**config.mk**
```make
export PLATFORM = asap7
export DESIGN_NAME = ten_eth_tx_arbiter
export DESIGN_NICKNAME = d
export VERILOG_FILES = /design/src/rtl/ten_eth_tx_arbiter.sv
export SDC_FILE = /design/constraint.sdc
export NUM_CORES = 1
export LEC_CHECK = 0
export BUFFER_PORTS_ARGS = -buffer_cell BUFx2_ASAP7_75t_R
export CAP_MARGIN = 25
export CORE_MARGIN = 1.5
export CORE_UTILIZATION = 35
export CORNER = BC
export CTS_BUF_LIST = BUFx4_ASAP7_75t_R BUFx8_ASAP7_75t_R
export DETAILED_ROUTE_END_ITERATION = 16
export GPL_TIMING_DRIVEN = 1
export HOLD_SLACK_MARGIN = 5.0
export PLACE_DENSITY = 0.8
export SYNTH_ARGS = -nofsm -noshare
export SYNTH_HDL_FRONTEND = slang
export SYNTH_SLANG_ARGS = --single-unit
```
**constraint.sdc**
```tcl
# times in ps, capacitances in fF
create_clock -name i_clk -period 250 [get_ports i_clk]
set_clock_uncertainty 10 [all_clocks]
set_input_delay 12.5 -clock i_clk [delete_from_list [all_inputs] [get_ports i_clk]]
set_output_delay 12.5 -clock i_clk [all_outputs]
set_load 0.5 [all_outputs]
```
**src/rtl/ten_eth_tx_arbiter.sv**
```systemverilog
// Packet-granular arbiter sharing the 10G Ethernet TX AXI-Stream input among
// P_CH_NUM requesters, with optional strict priority for channel 0.
module ten_eth_tx_arbiter #(
  parameter int unsigned P_CH_NUM     = 4,
  parameter int unsigned P_DATA_WIDTH = 64,
  parameter int unsigned P_KEEP_WIDTH = 8,
  parameter int unsigned P_CH0_PRIO   = 1
) (
  input  logic                             i_clk,
  input  logic                             i_rst,
  input  logic                             i_tx_en,
  input  logic [P_CH_NUM*P_DATA_WIDTH-1:0] s_axis_data,
  input  logic [P_CH_NUM*P_KEEP_WIDTH-1:0] s_axis_keep,
  input  logic [P_CH_NUM-1:0]              s_axis_last,
  input  logic [P_CH_NUM-1:0]              s_axis_valid,
  output logic [P_CH_NUM-1:0]              s_axis_ready,
  output logic [P_DATA_WIDTH-1:0]          m_axis_data,
  output logic [P_KEEP_WIDTH-1:0]          m_axis_keep,
  output logic                             m_axis_last,
  output logic                             m_axis_valid,
  input  logic                             m_axis_ready,
  output logic [P_CH_NUM-1:0]              o_grant,
  output logic                             o_busy
);

  localparam int unsigned PTR_W = $clog2(P_CH_NUM);

  typedef enum logic {
    ST_IDLE = 1'b0,
    ST_XMIT = 1'b1
  } state_t;

  state_t                state_q;
  state_t                state_d;
  logic [P_CH_NUM-1:0]   grant_q;
  logic [P_CH_NUM-1:0]   grant_d;
  logic [PTR_W-1:0]      grant_idx_q;
  logic [PTR_W-1:0]      grant_idx_d;
  logic [PTR_W-1:0]      rr_ptr_q;
  logic [PTR_W-1:0]      rr_ptr_d;
  logic                  busy_q;
  logic                  busy_d;

  logic                  win_found;
  logic [PTR_W-1:0]      win_idx;
  int unsigned           rr_sum;
  logic                  eop_xfer;

  assign o_grant  = grant_q;
  assign o_busy   = busy_q;
  assign eop_xfer = m_axis_valid & m_axis_ready & m_axis_last;

  // State register; reset drops the owner so pass-through outputs clear at once
  always_ff @(posedge i_clk or negedge i_rst) begin
    if (!i_rst) begin
      state_q     <= ST_IDLE;
      grant_q     <= '0;
      grant_idx_q <= '0;
      rr_ptr_q    <= '0;
      busy_q      <= 1'b0;
    end else begin
      state_q     <= state_d;
      grant_q     <= grant_d;
      grant_idx_q <= grant_idx_d;
      rr_ptr_q    <= rr_ptr_d;
      busy_q      <= busy_d;
    end
  end

  // Winner search: channel 0 first when prioritised, else rr_ptr, rr_ptr+1, ... wrapping
  always_comb begin
    win_found = 1'b0;
    win_idx   = '0;
    rr_sum    = 0;
    if ((P_CH0_PRIO != 0) && s_axis_valid[0]) begin
      win_found = 1'b1;
    end else begin
      for (int unsigned i = 0; i < P_CH_NUM; i++) begin
        rr_sum = 32'(rr_ptr_q) + i;
        if (rr_sum >= P_CH_NUM) begin
          rr_sum = rr_sum - P_CH_NUM;
        end
        if (!win_found && s_axis_valid[PTR_W'(rr_sum)]) begin
          win_found = 1'b1;
          win_idx   = PTR_W'(rr_sum);
        end
      end
    end
  end

  // Next-state logic
  always_comb begin
    state_d     = state_q;
    grant_d     = grant_q;
    grant_idx_d = grant_idx_q;
    rr_ptr_d    = rr_ptr_q;
    busy_d      = busy_q;
    case (state_q)
      ST_IDLE: begin
        if (i_tx_en && win_found) begin
          state_d     = ST_XMIT;
          grant_d     = P_CH_NUM'(1) << win_idx;
          grant_idx_d = win_idx;
          busy_d      = 1'b1;
        end
      end
      ST_XMIT: begin
        if (eop_xfer) begin
          state_d = ST_IDLE;
          grant_d = '0;
          busy_d  = 1'b0;
          // A prioritised channel 0 does not take a round-robin turn
          if (!((P_CH0_PRIO != 0) && (grant_idx_q == '0))) begin
            if (grant_idx_q == PTR_W'(P_CH_NUM - 1)) begin
              rr_ptr_d = '0;
            end else begin
              rr_ptr_d = PTR_W'(grant_idx_q + 1'b1);
            end
          end
        end
      end
      default: begin
        state_d = ST_IDLE;
        grant_d = '0;
        busy_d  = 1'b0;
      end
    endcase
  end

  // Combinational pass-through of the owning channel while transmitting
  always_comb begin
    m_axis_data  = '0;
    m_axis_keep  = '0;
    m_axis_last  = 1'b0;
    m_axis_valid = 1'b0;
    s_axis_ready = '0;
    if (state_q == ST_XMIT) begin
      m_axis_data  = s_axis_data[32'(grant_idx_q)*P_DATA_WIDTH +: P_DATA_WIDTH];
      m_axis_keep  = s_axis_keep[32'(grant_idx_q)*P_KEEP_WIDTH +: P_KEEP_WIDTH];
      m_axis_last  = s_axis_last[grant_idx_q];
      m_axis_valid = s_axis_valid[grant_idx_q];
      s_axis_ready[grant_idx_q] = m_axis_ready;
    end
  end

endmodule

```
Word-level counts from Yosys, hierarchy flattened:

Index checks and enable logic that the tools add are counted.

* bits in registers: 10
* input bits: 300
* output and inout port bits: 83
* logic and storage cells: 96

* bitwise gates (word level): 5
* shift operators: 3
* reduce and logical (&&, ||, !) cells: 12
* $lt $le $gt $ge: 10
* equal/unequal tests: 3
* add/sub/neg operators: 8
* multiplexer cells: 50

Operators by type and width (count)
* 256-bit by 9-bit indexed part select with 64-bit output: 1
* 64-bit two-way mux: 1
* 32-bit by 6-bit indexed part select with 8-bit output: 1
* 2-bit two-way mux: 14
* 1-bit two-way mux: 21
* 2-bit by 3-bit < comparator with 1-bit output, second input constant: 5
* 1-bit binary-select mux with 2-bit select: 6
* 4-bit two-way mux: 3
* 3-bit >= comparator, second input constant: 3
* 8-bit two-way mux: 1
* 4-bit one-hot mux with 2 select lines: 1
* 2-bit by 1-bit subtractor with 2-bit output, second input constant: 4
* 2-bit by 2-bit adder with 3-bit output, second input constant: 2
* 1-bit logical AND: 5
* 4-bit bitwise AND: 1
* 1-bit one-hot mux with 2 select lines: 2
* 2-bit AND reduction: 2
* 1-bit by 2-bit << shifter with 4-bit output, first input constant: 1
* 2-bit by 1-bit adder with 3-bit output, second input constant: 1
* 2-bit by 3-bit >= comparator with 1-bit output, second input constant: 1
* 1-bit zero test: 3
* 3-bit AND reduction: 1
* 2-bit by 1-bit adder with 2-bit output, second input constant: 1
* 1-bit bitwise AND: 2
* other kinds (7): 8

Longest topological paths before layout:

Gate-level depths: netlist (run 1).

* depth after elaboration: 22
* gate-level depth with buffers: 6
* mapped depth without buffers: 5

Worst setup path after synthesis (run 1):

OpenSTA, ideal clock, no wires.

* kind: reg2out
* start: register grant_idx_q[1]
* end: output m_axis_data[10]
* data required time: 227.5 ps
* path buffers: 3
* slack: 53.0 ps
* arrival: 174.5 ps
* cell stages (with the launch flop): 7
* cells stage by stage: DFFASRHQNx1 -> INVx1 -> BUFx2 -> BUFx2 -> BUFx2 -> AO21x1 -> OA211x2

* longest elaborated chain between the ends: 2

Ends and longest elaborated chain
* from (decl): line 37 `logic [PTR_W-1:0] grant_idx_q;`
* from (signal assigned): line 64 `grant_idx_q <= grant_idx_d;`
* 256-bit by 9-bit indexed part select with 64-bit output: line 138 `m_axis_data = s_axis_data[32'(grant_idx_q)*P_DATA_WIDTH +: P_DATA_WIDTH];`
* 64-bit two-way mux: line 137 `if (state_q == ST_XMIT) begin`
* to (decl): line 17 `output logic [P_DATA_WIDTH-1:0] m_axis_data,`

Every way passes these cells.

Final worst setup path (run 1):

* start: register grant_idx_q[1]
* end: output m_axis_last

* longest elaborated chain between the ends: 3

Ends and longest elaborated chain
* 1-bit binary-select mux with 2-bit select: line 140 `m_axis_last = s_axis_last[grant_idx_q];`
* 1-bit two-way mux (implied by the code): line 140
* 1-bit two-way mux: line 137
* to (decl): line 19 `output logic m_axis_last,`

Every way passes these cells. The select of a mux whose other input is x is not followed.

==> results of run 1 <==
==> worst min-delay path: stages <==
cell and delay [ps]:
BUFx2 11, AOI21x1 7, NOR2x1 5, AND2x2 15
AOI221x1 11
==> per-layer routing <==
| layer | GRT usage, % | vias to the layer above | part of all wire, % |
|---|---|---|---|
| M3 | 18.9 | 721 | 38 |
| M1 | - | 2669 | - |
| M6 | 0 | 0 | 0 |
| M2 | 21.1 | 3308 | 29 |
| M5 | 7.43 | 0 | 13 |
| M4 | 7.30 | 222 | 20 |
| M7 | 0 | - | 0 |
==> how the worst max path moves through the flow <==
| stage | endpoint | cells past startpoint | start |
|---|---|---|---|
| finish | m_axis_last | 8 | grant_idx_q[1]$_DFFE_PN0P_ |
| CTS | m_axis_data[28] | 7 | grant_idx_q[1]$_DFFE_PN0P_ |
| floorplan | m_axis_data[10] | 6 | grant_idx_q[1]$_DFFE_PN0P_ |
| detailed placement | o_grant[3]$_DFFE_PN0P_ | 6 | grant_idx_q[1]$_DFFE_PN0P_ |
| global route | m_axis_last | 8 | grant_idx_q[1]$_DFFE_PN0P_ |
| global placement | o_grant[3]$_DFFE_PN0P_ | 6 | grant_idx_q[1]$_DFFE_PN0P_ |
==> layout make-up <==
type,instances,area share [%]
multi-input cells,479,53.4
well taps,90,3.11
clock buffers,3,0.362
tie cells,10,0.518
repair buffers,411,37.4
inverters,14,0.777
flip-flops and latches,10,4.49
==> placed cells by master, fill, tap and decap left out, drive strengths merged <==
cell / count
OAI21: 1
DFFASRHQN: 10
NOR2: 10
TIEHI: 10
OR5: 1
AND2: 149
OR4: 2
NAND2: 4
BUF: 414
AO32: 4
INV: 14
AND4: 2
AND3: 3
OR2: 72
OA211: 76
AOI21: 3
AOI221: 1
AO21: 151
==> report_power, final <==
part,internal (W),switching (W)
combinational,0.00145,0.000927
sequential,0.0000926,0.0000261
clock,0.0000286,0.0000185
total,0.00157,0.000971
==> flip-flops by register name, indices dropped and copies added (netlist names) <==
register	count
grant_idx_q	2
o_busy	1
o_grant	4
rr_ptr_q	2
state_q	1
==> kinds of logic after synthesis <==
logic type	synth area share, %
DFF	7.10
and+or+nand+nor	40.0
other	0.0819
AOI/OAI and AO/OA	43.5
buffers and inverters	9.34
==> through the flow <==
stage | util [%] | instance area (µm²) | setup slack [ps] | hold slack, ps | TNS [ps]
floorplan | - | 53.8 | 53.0 | -14.4 | 0
global placement | 54.7 | 81.8 | 27.1 | 7.15 | 0
detailed placement | 54.7 | 81.8 | 25.9 | 7.33 | 0
CTS | 55.8 | 83.4 | 4.47 | 5.67 | 0
global route | 56.5 | 84.5 | -17.5 | 7.24 | -461
finish | 56.5 | 84.5 | -20.3 | 5.52 | -527
==> timing repair <==
action / 4_1_cts / 5_1_grt
resized for setup: 2 / 12
setup endpoints to repair: 58 / 61
gates cloned: 1 / 1
setup buffers: 2 / 1
pin swaps: 0 / 4
hold endpoints to repair: 12 / 0
hold buffers: 10 / 0
==> flow_metrics.py, run 1 <==
metrics = {
    "cts": {
        "h-tree-depth": 1,
        "worstSkewPairLatency_ps": 35,
        "tritoncts": "done",
        "cts_made_buffers": 3,
        "clk_pin_slew_ps": 10,
        "clock_sinks": 10,
        "ctsRootBufferMaster": "BUFx4",
        "clk_path_buf_depth": 2,
    },
    "timing": {
        "hold_viol": 0,
        "max-slew-margin-rel_pct": 66.7,
        "rsz0062_at_grt": "true",
        "fin_ws_ps": -20.3,
        "drv_slew": 0,
        "fin_crit_sh_pct": 108,
        "fin_crit_ps": 270,
        "worst_pin_slew_ps": 107,
        "fmax_mhz": 3700,
        "setup_viol": 48,
    },
    "critical_path": {
        "slowest_stage": "DFFASRHQNx1",
        "crit_top_cell": "BUFx3",
        "criticalPathCategory": "flip-flop to output port",
        "r2r_setup_slack_ps": -17,
        "cp.arrival_ps": 248,
        "cp-end-kind": "output port",
        "r2r_start": "grant_idx_q[1]$_DFFE_PN0P_",
        "crit_fanout": 65,
        "rr_endpoint": "o_grant[2]$_DFFE_PN0P_",
        "path_delay_family": "buffers and inverters",
        "start_kind": "flip-flop",
        "critical_path_required_ps": 228,
        "cp.buffers_inverters": 4,
        "critPathMaxStageDelay_ps": 43,
        "crit_chain": "BUFx3 > BUFx3 > BUFx16f > AND2x4 > AOI21x1 > AO21x1 > NOR2x1 > BUFx2",
        "rr_worst_depth": 7,
    },
    "global_routing": {
        "grt_first_pass_wirelength_um": 3300,
        "grt_max_degree": 77,
        "grt_pass1_vias": 6396,
        "grt-ovfl-total": 0,
        "grt_usage_pct": 11.0,
    },
    "die": {
        "io_pins": 383,
        "start_util_pct": 35.7,
        "die_height_um": 15.4,
        "dieArea_um2": 236,
        "core_area_um2": 150,
        "chipWidth_um": 15.4,
        "core.rowCount": 45,
    },
    "finish": {
        "fillCellCount": 821,
        "final_cells": 1017,
        "ff_latch_area_um2": 3.79,
        "nNetsFinal": 1229,
        "layout-drive-gt1-share_pct": 77.1,
        "multi_input_area_um2": 45.1,
        "area_growth_pct": 58.2,
        "antenna_cells": 0,
    },
    "logic_synthesis": {
        "ys_types": 20,
        "synth_top_area_cell": "AO21x1",
        "ys_top_cells_by_count": "151 x AO21x1, 149 x AND2x2, 76 x OA211x2",
        "synth-seq-cells": 10,
        "ys_warn_count": 1,
        "syn_area_per_cell_um2": 0.0948,
        "synth.area.top_cells": "AO21x1 25%, AND2x2 24%, OA211x2 17%",
        "synth_top_flop_cell": "DFFASRHQNx1",
        "ys_async_sr_fraction_pct": 100,
        "netlist_area_um2": 53.4,
        "synth_most_common_cell": "AO21x1",
        "synth_top_cell_area_share_pct": 24.7,
        "synthCells": 563,
        "ys_seq_area_share_pct": 7.10,
    },
    "routing": {
        "postRouteAntennaNets": 0,
        "vias_per_cell": 6.80,
        "m2Wirelength_um": 691,
        "drcViolationCount": 0,
        "drt_first_pass_iters": 4,
        "post_drt_wl_per_cell_um": 2.33,
        "route.vias.total": 6920,
        "wl_m4_um": 464,
        "dr_wl_m3_um": 899,
        "drt-initial-drc-count": 189,
        "drt-total-wl_um": 2370,
    },
    "power": {
        "ir_drop_mv": 7.44,
        "powerDensity_nw_per_um2": 30000,
        "p_leak_nw": 59.7,
        "p_total_w": 0.00254,
    },
    "place": {
        "port_buffers": 382,
        "gp_congestion": 0.616,
        "dp_hpwl_um": 1880,
        "dp.cells": 999,
    },
    "min_path": {
        "min-delay-start": "s_axis_last[3]",
        "hold_end": "rr_ptr_q[1]$_DFFE_PN0P_",
        "hold_path_class": "primary input to flip-flop",
        "min_delay_path_depth": 5,
    },
    "job": {
        "drv_cap": 0,
    },
    "status": {
        "violations": "setup timing",
        "outcome": "complete, but fails checks",
    },
}
Power figures use the tool's default switching activity.
==> run 2: changes to the inputs <==
--- a/config.mk
+++ b/config.mk
@@ -14,7 +14,8 @@
 export DETAILED_ROUTE_END_ITERATION = 16
 export GPL_TIMING_DRIVEN = 1
 export HOLD_SLACK_MARGIN = 5.0
-export PLACE_DENSITY = 0.8
+export PLACE_DENSITY = 0.85
+export SLEW_MARGIN = 20
 export SYNTH_ARGS = -nofsm -noshare
 export SYNTH_HDL_FRONTEND = slang
 export SYNTH_SLANG_ARGS = --single-unit
==> run 2 against run 1 <==
The flow now finishes without violations. First-iteration DRC count is 4.2% higher. Non-clock buffer count up 6. Combinational power down 2%. Critical endpoint is now m_axis_data[39]. Largest cell class unchanged.
==> flow_metrics.py, run 2 (same netlist as run 1, synthesis figures left out) <==
metrics = {
    "die": {
        "chipWidth_um": 15.4,
        "core_area_um2": 150,
        "start_util_pct": 35.7,
        "core.rowCount": 45,
        "io_pins": 383,
        "die_height_um": 15.4,
        "dieArea_um2": 236,
    },
    "finish": {
        "antenna_cells": 0,
        "layout-drive-gt1-share_pct": 77.3,
        "largest_register_ffs": 4,
        "nNetsFinal": 1235,
        "area_growth_pct": 57.6,
        "final_common_cell": "BUFx2",
        "final_cell_mix": "392 x BUFx2, 150 x AO21x1, 147 x AND2x2, 76 x OA211x2, 72 x OR2x2",
        "fillCellCount": 826,
    },
    "timing": {
        "fmax_mhz": 4020,
        "drv_slew": 0,
        "setup_viol": 0,
        "fin_crit_sh_pct": 99.5,
        "fin_crit_ps": 249,
        "hold_viol": 0,
        "whs_ps": 5.55,
        "worst_pin_slew_ps": 100,
        "fin_ws_ps": 1.23,
        "rsz0062_at_grt": "true",
        "max-slew-margin-rel_pct": 68.8,
    },
    "routing": {
        "drt-total-wl_um": 2320,
        "postRouteAntennaNets": 0,
        "drt_first_pass_iters": 4,
        "drt-initial-drc-count": 197,
        "vias_per_cell": 6.71,
        "route.vias.total": 6872,
        "post_drt_wl_per_cell_um": 2.26,
        "drcViolationCount": 0,
    },
    "cts": {
        "tritoncts": "done",
        "h-tree-depth": 1,
        "cts_made_buffers": 3,
        "clk_path_buf_depth": 2,
        "worstSkewPairLatency_ps": 35,
        "clk_pin_slew_ps": 11,
        "clock_sinks": 10,
        "ctsRootBufferMaster": "BUFx4",
    },
    "global_routing": {
        "grt_pass1_vias": 6548,
        "grt_usage_pct": 10.9,
        "grt-ovfl-total": 0,
        "grt_max_degree": 43,
        "grt_first_pass_wirelength_um": 3280,
    },
    "critical_path": {
        "cp.arrival_ps": 226,
        "cp-end-kind": "output port",
        "start_kind": "flip-flop",
        "critical_path_required_ps": 228,
        "crit_fanout": 32,
        "criticalPathCategory": "flip-flop to output port",
    },
    "place": {
        "port_buffers": 382,
        "gp_congestion": 0.594,
        "dp_hpwl_um": 1950,
        "pre_cts_slack_ps": 28.5,
    },
    "power": {
        "p_leak_nw": 58.6,
        "powerDensity_nw_per_um2": 29800,
        "ir_drop_mv": 6.77,
    },
    "job": {
        "drv_cap": 0,
    },
    "min_path": {
        "hold_path_class": "primary input to flip-flop",
    },
    "status": {
        "outcome": "finished clean",
    },
}
run 2: cell count changes in the layout (fill, tap and decap cells not counted), sizes merged:
cell	delta
BUF	+7
run 2: per-layer routing:
| metal | routed length [µm] | GRT usage, % |
|---|---|---|
| M2 | 674 | 21.5 |
| M3 | 850 | 18.0 |
| M4 | 486 | 7.82 |
| M5 | 304 | 7.25 |
| M6 | 0 | 0 |
| M7 | 0 | 0 |
run 2: stage by stage:
step | power, W | std cells | TNS (ps) | util [%] | area, µm²
after floorplan | 0.00180 | 572 | 0 | - | 53.8
after global placement | 0.00237 | 1005 | 0 | 54.8 | 82.0
after detailed placement | 0.00238 | 1005 | 0 | 54.8 | 82.0
after CTS | 0.00249 | 1024 | -2.92 | 56.0 | 83.7
after global routing | 0.00261 | 1024 | -3.44 | 56.3 | 84.2
final | 0.00251 | 1024 | 0 | 56.3 | 84.2
run 2: where the power goes:
group / switching [W] / total [W] / internal [W]
Combinational: 0.000906 / 0.00232 / 0.00141
Sequential: 0.0000302 / 0.000123 / 0.0000926
Clock: 0.0000212 / 0.0000676 / 0.0000464
run 2: area by class of cell:
class	count	area (µm²)	share of cell area [%]
flip-flops and latches	10	3.79	4.50
inverters	14	0.685	0.814
multi-input cells	479	44.7	53.1
tie cells	10	0.437	0.520
clock buffers	4	0.481	0.572
repair buffers	417	31.4	37.4
well taps	90	2.62	3.12
run 2: path summary, 6_finish.rpt:
kind	from	endpoint	slack, ps	cells past startpoint
max in group asynchronous	i_rst	rr_ptr_q[0]$_DFFE_PN0P_	206	5
min	s_axis_last[3]	rr_ptr_q[1]$_DFFE_PN0P_	6	5
max	grant_idx_q[1]$_DFFE_PN0P_	m_axis_data[39]	1	7
max reg2reg	grant_idx_q[1]$_DFFE_PN0P_	o_grant[3]$_DFFE_PN0P_	4	9
min in group asynchronous	i_rst	o_grant[1]$_DFFE_PN0P_	12	5
min reg2reg	o_busy$_DFFE_PN0P_	o_busy$_DFFE_PN0P_	39	2
run 2: worst max-delay path, stage by stage, from the launching register on:
cell and delay (ps):
DFFASRHQNx1 45, BUFx6f 19, BUFx6f 17, AND2x2 25, AO21x1 17, OR2x2 16, OA211x2 25, BUFx2 14
run 2: what timing repair did:
action                                  in CTS  in global routing
gates resized for setup                      4                 13
pin swaps                                    0                  2
cloned                                       0                  0
setup buffers                                5                  0
endpoints found under the hold margin       12                  0
endpoints found under the setup margin      54                 62
hold buffers                                10                  0
==> run 3: changes to the inputs <==
--- a/config.mk
+++ b/config.mk
@@ -7,6 +7,7 @@
 export LEC_CHECK = 0
 export BUFFER_PORTS_ARGS = -buffer_cell BUFx2_ASAP7_75t_R
 export CAP_MARGIN = 25
+export CORE_ASPECT_RATIO = 0.75
 export CORE_MARGIN = 1.5
 export CORE_UTILIZATION = 35
 export CORNER = BC
==> run 3 against run 2 <==
Register-to-register slack about the same. Die area is 0.32% higher. Final cell count decreased by 0.98%. Maximum frequency down 3.4%. Critical endpoint is now m_axis_data[29]. Non-clock buffer count is 2 higher. Sequential share of layout area fell by 0.059 points. Highest routed layer unchanged. Design area rose by 1.3%. Power is 4.5% higher. Utilization rose by 0.76 points. Critical path depth unchanged. Flip-flop and latch count stayed put. The flow now finishes with violations (setup timing).
==> flow_metrics.py, run 3 (same netlist as run 1, synthesis figures left out) <==
metrics = {
    "power": {
        "p_leak_nw": 60.9,
        "seqPwrFrac_pct": 4.5,
        "pwr-share-clk_pct": 2.6,
        "p_sw_w": 0.000986,
        "ir_drop_mv": 7.90,
        "intPower_w": 0.00164,
        "p_sw_share_pct": 37.6,
        "combPwrFrac_pct": 92.9,
        "powerDensity_nw_per_um2": 30800,
    },
    "min_path": {
        "min-delay-start": "s_axis_last[3]",
        "hold_path_class": "primary input to flip-flop",
        "min_delay_path_depth": 5,
        "hold_end": "rr_ptr_q[1]$_DFFE_PN0P_",
    },
    "timing": {
        "fin_crit_ps": 258,
        "fin_ws_ps": -7.51,
        "setup_viol": 26,
        "max-slew-margin-rel_pct": 72.1,
        "fin_crit_sh_pct": 103,
        "worst_pin_slew_ps": 89.2,
        "rsz0062_at_grt": "true",
        "fin_tns_setup_ps": -103,
        "fmax_mhz": 3880,
        "drv_slew": 0,
        "hold_viol": 0,
        "whs_ps": 5.44,
    },
    "die": {
        "die_height_um": 13.7,
        "io_pins": 383,
        "core.rowCount": 39,
        "chipWidth_um": 17.3,
        "dieArea_um2": 236,
        "core_area_um2": 150,
        "start_util_pct": 35.7,
    },
    "finish": {
        "fin_util_pct": 57.0,
        "layout-drive-gt1-share_pct": 77.5,
        "nNetsFinal": 1237,
        "antenna_cells": 0,
        "final_cells": 1014,
        "fillCellCount": 816,
        "multi_input_area_um2": 44.7,
        "ff_latch_area_um2": 3.79,
        "area_growth_pct": 59.7,
        "final_common_cell": "BUFx2",
        "final_cell_mix": "391 x BUFx2, 149 x AO21x1, 147 x AND2x2, 76 x OA211x2, 72 x OR2x2",
        "largest_register_ffs": 4,
    },
    "global_routing": {
        "top_usage_layer": "M2",
        "grtUsagem3_pct": 18.9,
        "grt-ovfl-total": 0,
        "grt_use_m4_pct": 8.37,
        "grt_usage_pct": 11.2,
        "grt_pass1_vias": 6321,
        "grtUsagem2_pct": 22.7,
        "grt_max_degree": 73,
        "grt_first_pass_wirelength_um": 3460,
    },
    "critical_path": {
        "cp-end-kind": "output port",
        "crit_chain": "BUFx3 > BUFx24 > AND2x2 > AO21x1 > OR2x2 > OA211x2 > BUFx2",
        "crit_fanout": 40,
        "cp.arrival_ps": 235,
        "rr_endpoint": "o_grant[0]$_DFFE_PN0P_",
        "criticalPathCategory": "flip-flop to output port",
        "r2r_setup_slack_ps": 5,
        "start_kind": "flip-flop",
        "r2r_start": "grant_idx_q[1]$_DFFE_PN0P_",
        "critPathMaxStageDelay_ps": 43,
        "slowest_stage": "DFFASRHQNx1",
        "critical_path_required_ps": 228,
        "rr_worst_depth": 9,
    },
    "routing": {
        "post_drt_wl_per_cell_um": 2.37,
        "drt-initial-drc-count": 161,
        "drcViolationCount": 0,
        "vias_per_cell": 6.99,
        "drt_first_pass_iters": 5,
        "route.vias.total": 7083,
        "postRouteAntennaNets": 0,
        "drt-total-wl_um": 2400,
    },
    "cts": {
        "worstSkewPairLatency_ps": 35,
        "clk_pin_slew_ps": 12,
        "h-tree-depth": 1,
        "cts_made_buffers": 3,
        "clock_sinks": 10,
        "ctsRootBufferMaster": "BUFx4",
        "clk_path_buf_depth": 2,
        "tritoncts": "done",
    },
    "place": {
        "gp_congestion": 0.567,
        "pre_cts_slack_ps": 21.5,
        "port_buffers": 382,
        "dp_hpwl_um": 1920,
        "dp.cells": 991,
    },
    "status": {
        "violations": "setup timing",
        "outcome": "complete, but fails checks",
    },
    "job": {
        "drv_cap": 0,
    },
}
[run 3: layout make-up]
class / instances / area share (%)
Sequential cell: 10 / 4.45
Timing Repair Buffer: 419 / 38.6
Multi-Input combinational cell: 479 / 52.4
Clock buffer: 4 / 0.564
Inverter: 14 / 0.804
Tie cell: 10 / 0.513
Tap cell: 78 / 2.67
[run 3: worst max-delay path, delay by kind of cell (launching register included)]
kind | cells | cell delay, ps
flops | 1 | 43
simple gates | 2 | 43
buf+inv | 3 | 54
compound gates | 2 | 41
[run 3: per-layer routing]
layer / part of all wire [%] / wire, µm
M7: 0 / 0
M6: 0 / 0
M5: 9.1 / 219
M4: 23 / 549
M3: 39 / 940
M2: 29 / 695
[run 3: how the worst max path moves through the flow]
stage	to	cells after the start	from	slack (ps)
floorplan	m_axis_data[10]	6	grant_idx_q[1]$_DFFE_PN0P_	53
detailed placement	o_grant[2]$_DFFE_PN0P_	6	grant_idx_q[1]$_DFFE_PN0P_	21
CTS	m_axis_data[22]	7	grant_idx_q[1]$_DFFE_PN0P_	4
global placement	o_grant[2]$_DFFE_PN0P_	6	grant_idx_q[1]$_DFFE_PN0P_	26
global route	m_axis_data[26]	7	grant_idx_q[1]$_DFFE_PN0P_	-4
finish	m_axis_data[29]	7	grant_idx_q[1]$_DFFE_PN0P_	-8
[run 3: what timing repair did]
action	in CTS	in global routing
pin swaps	0	15
hold buffers	10	0
hold endpoints to repair	12	0
setup buffers	4	1
gates cloned	1	3
endpoints found under the setup margin	57	59
gates resized for setup	0	14
[run 3: power groups by stage]
| stage | Clock, W | Sequential, W | Combinational [W] |
|---|---|---|---|
| after global routing | 0.0000700 | 0.000120 | 0.00254 |
| final | 0.0000680 | 0.000118 | 0.00244 |
| after detailed placement | 0 | 0.000124 | 0.00229 |
| after global placement | 0 | 0.000124 | 0.00228 |
| after floorplan | 0 | 0.000116 | 0.00169 |
| after CTS | 0.0000682 | 0.000118 | 0.00236 |
[run 3: stage by stage]
stage	area (µm²)	total power, W
6_report	85.3	0.00262
5_1_grt	85.3	0.00273
4_1_cts	84.0	0.00254
3_5_place_dp	82.1	0.00242
3_3_place_gp	82.1	0.00241
2_1_floorplan	53.8	0.00180
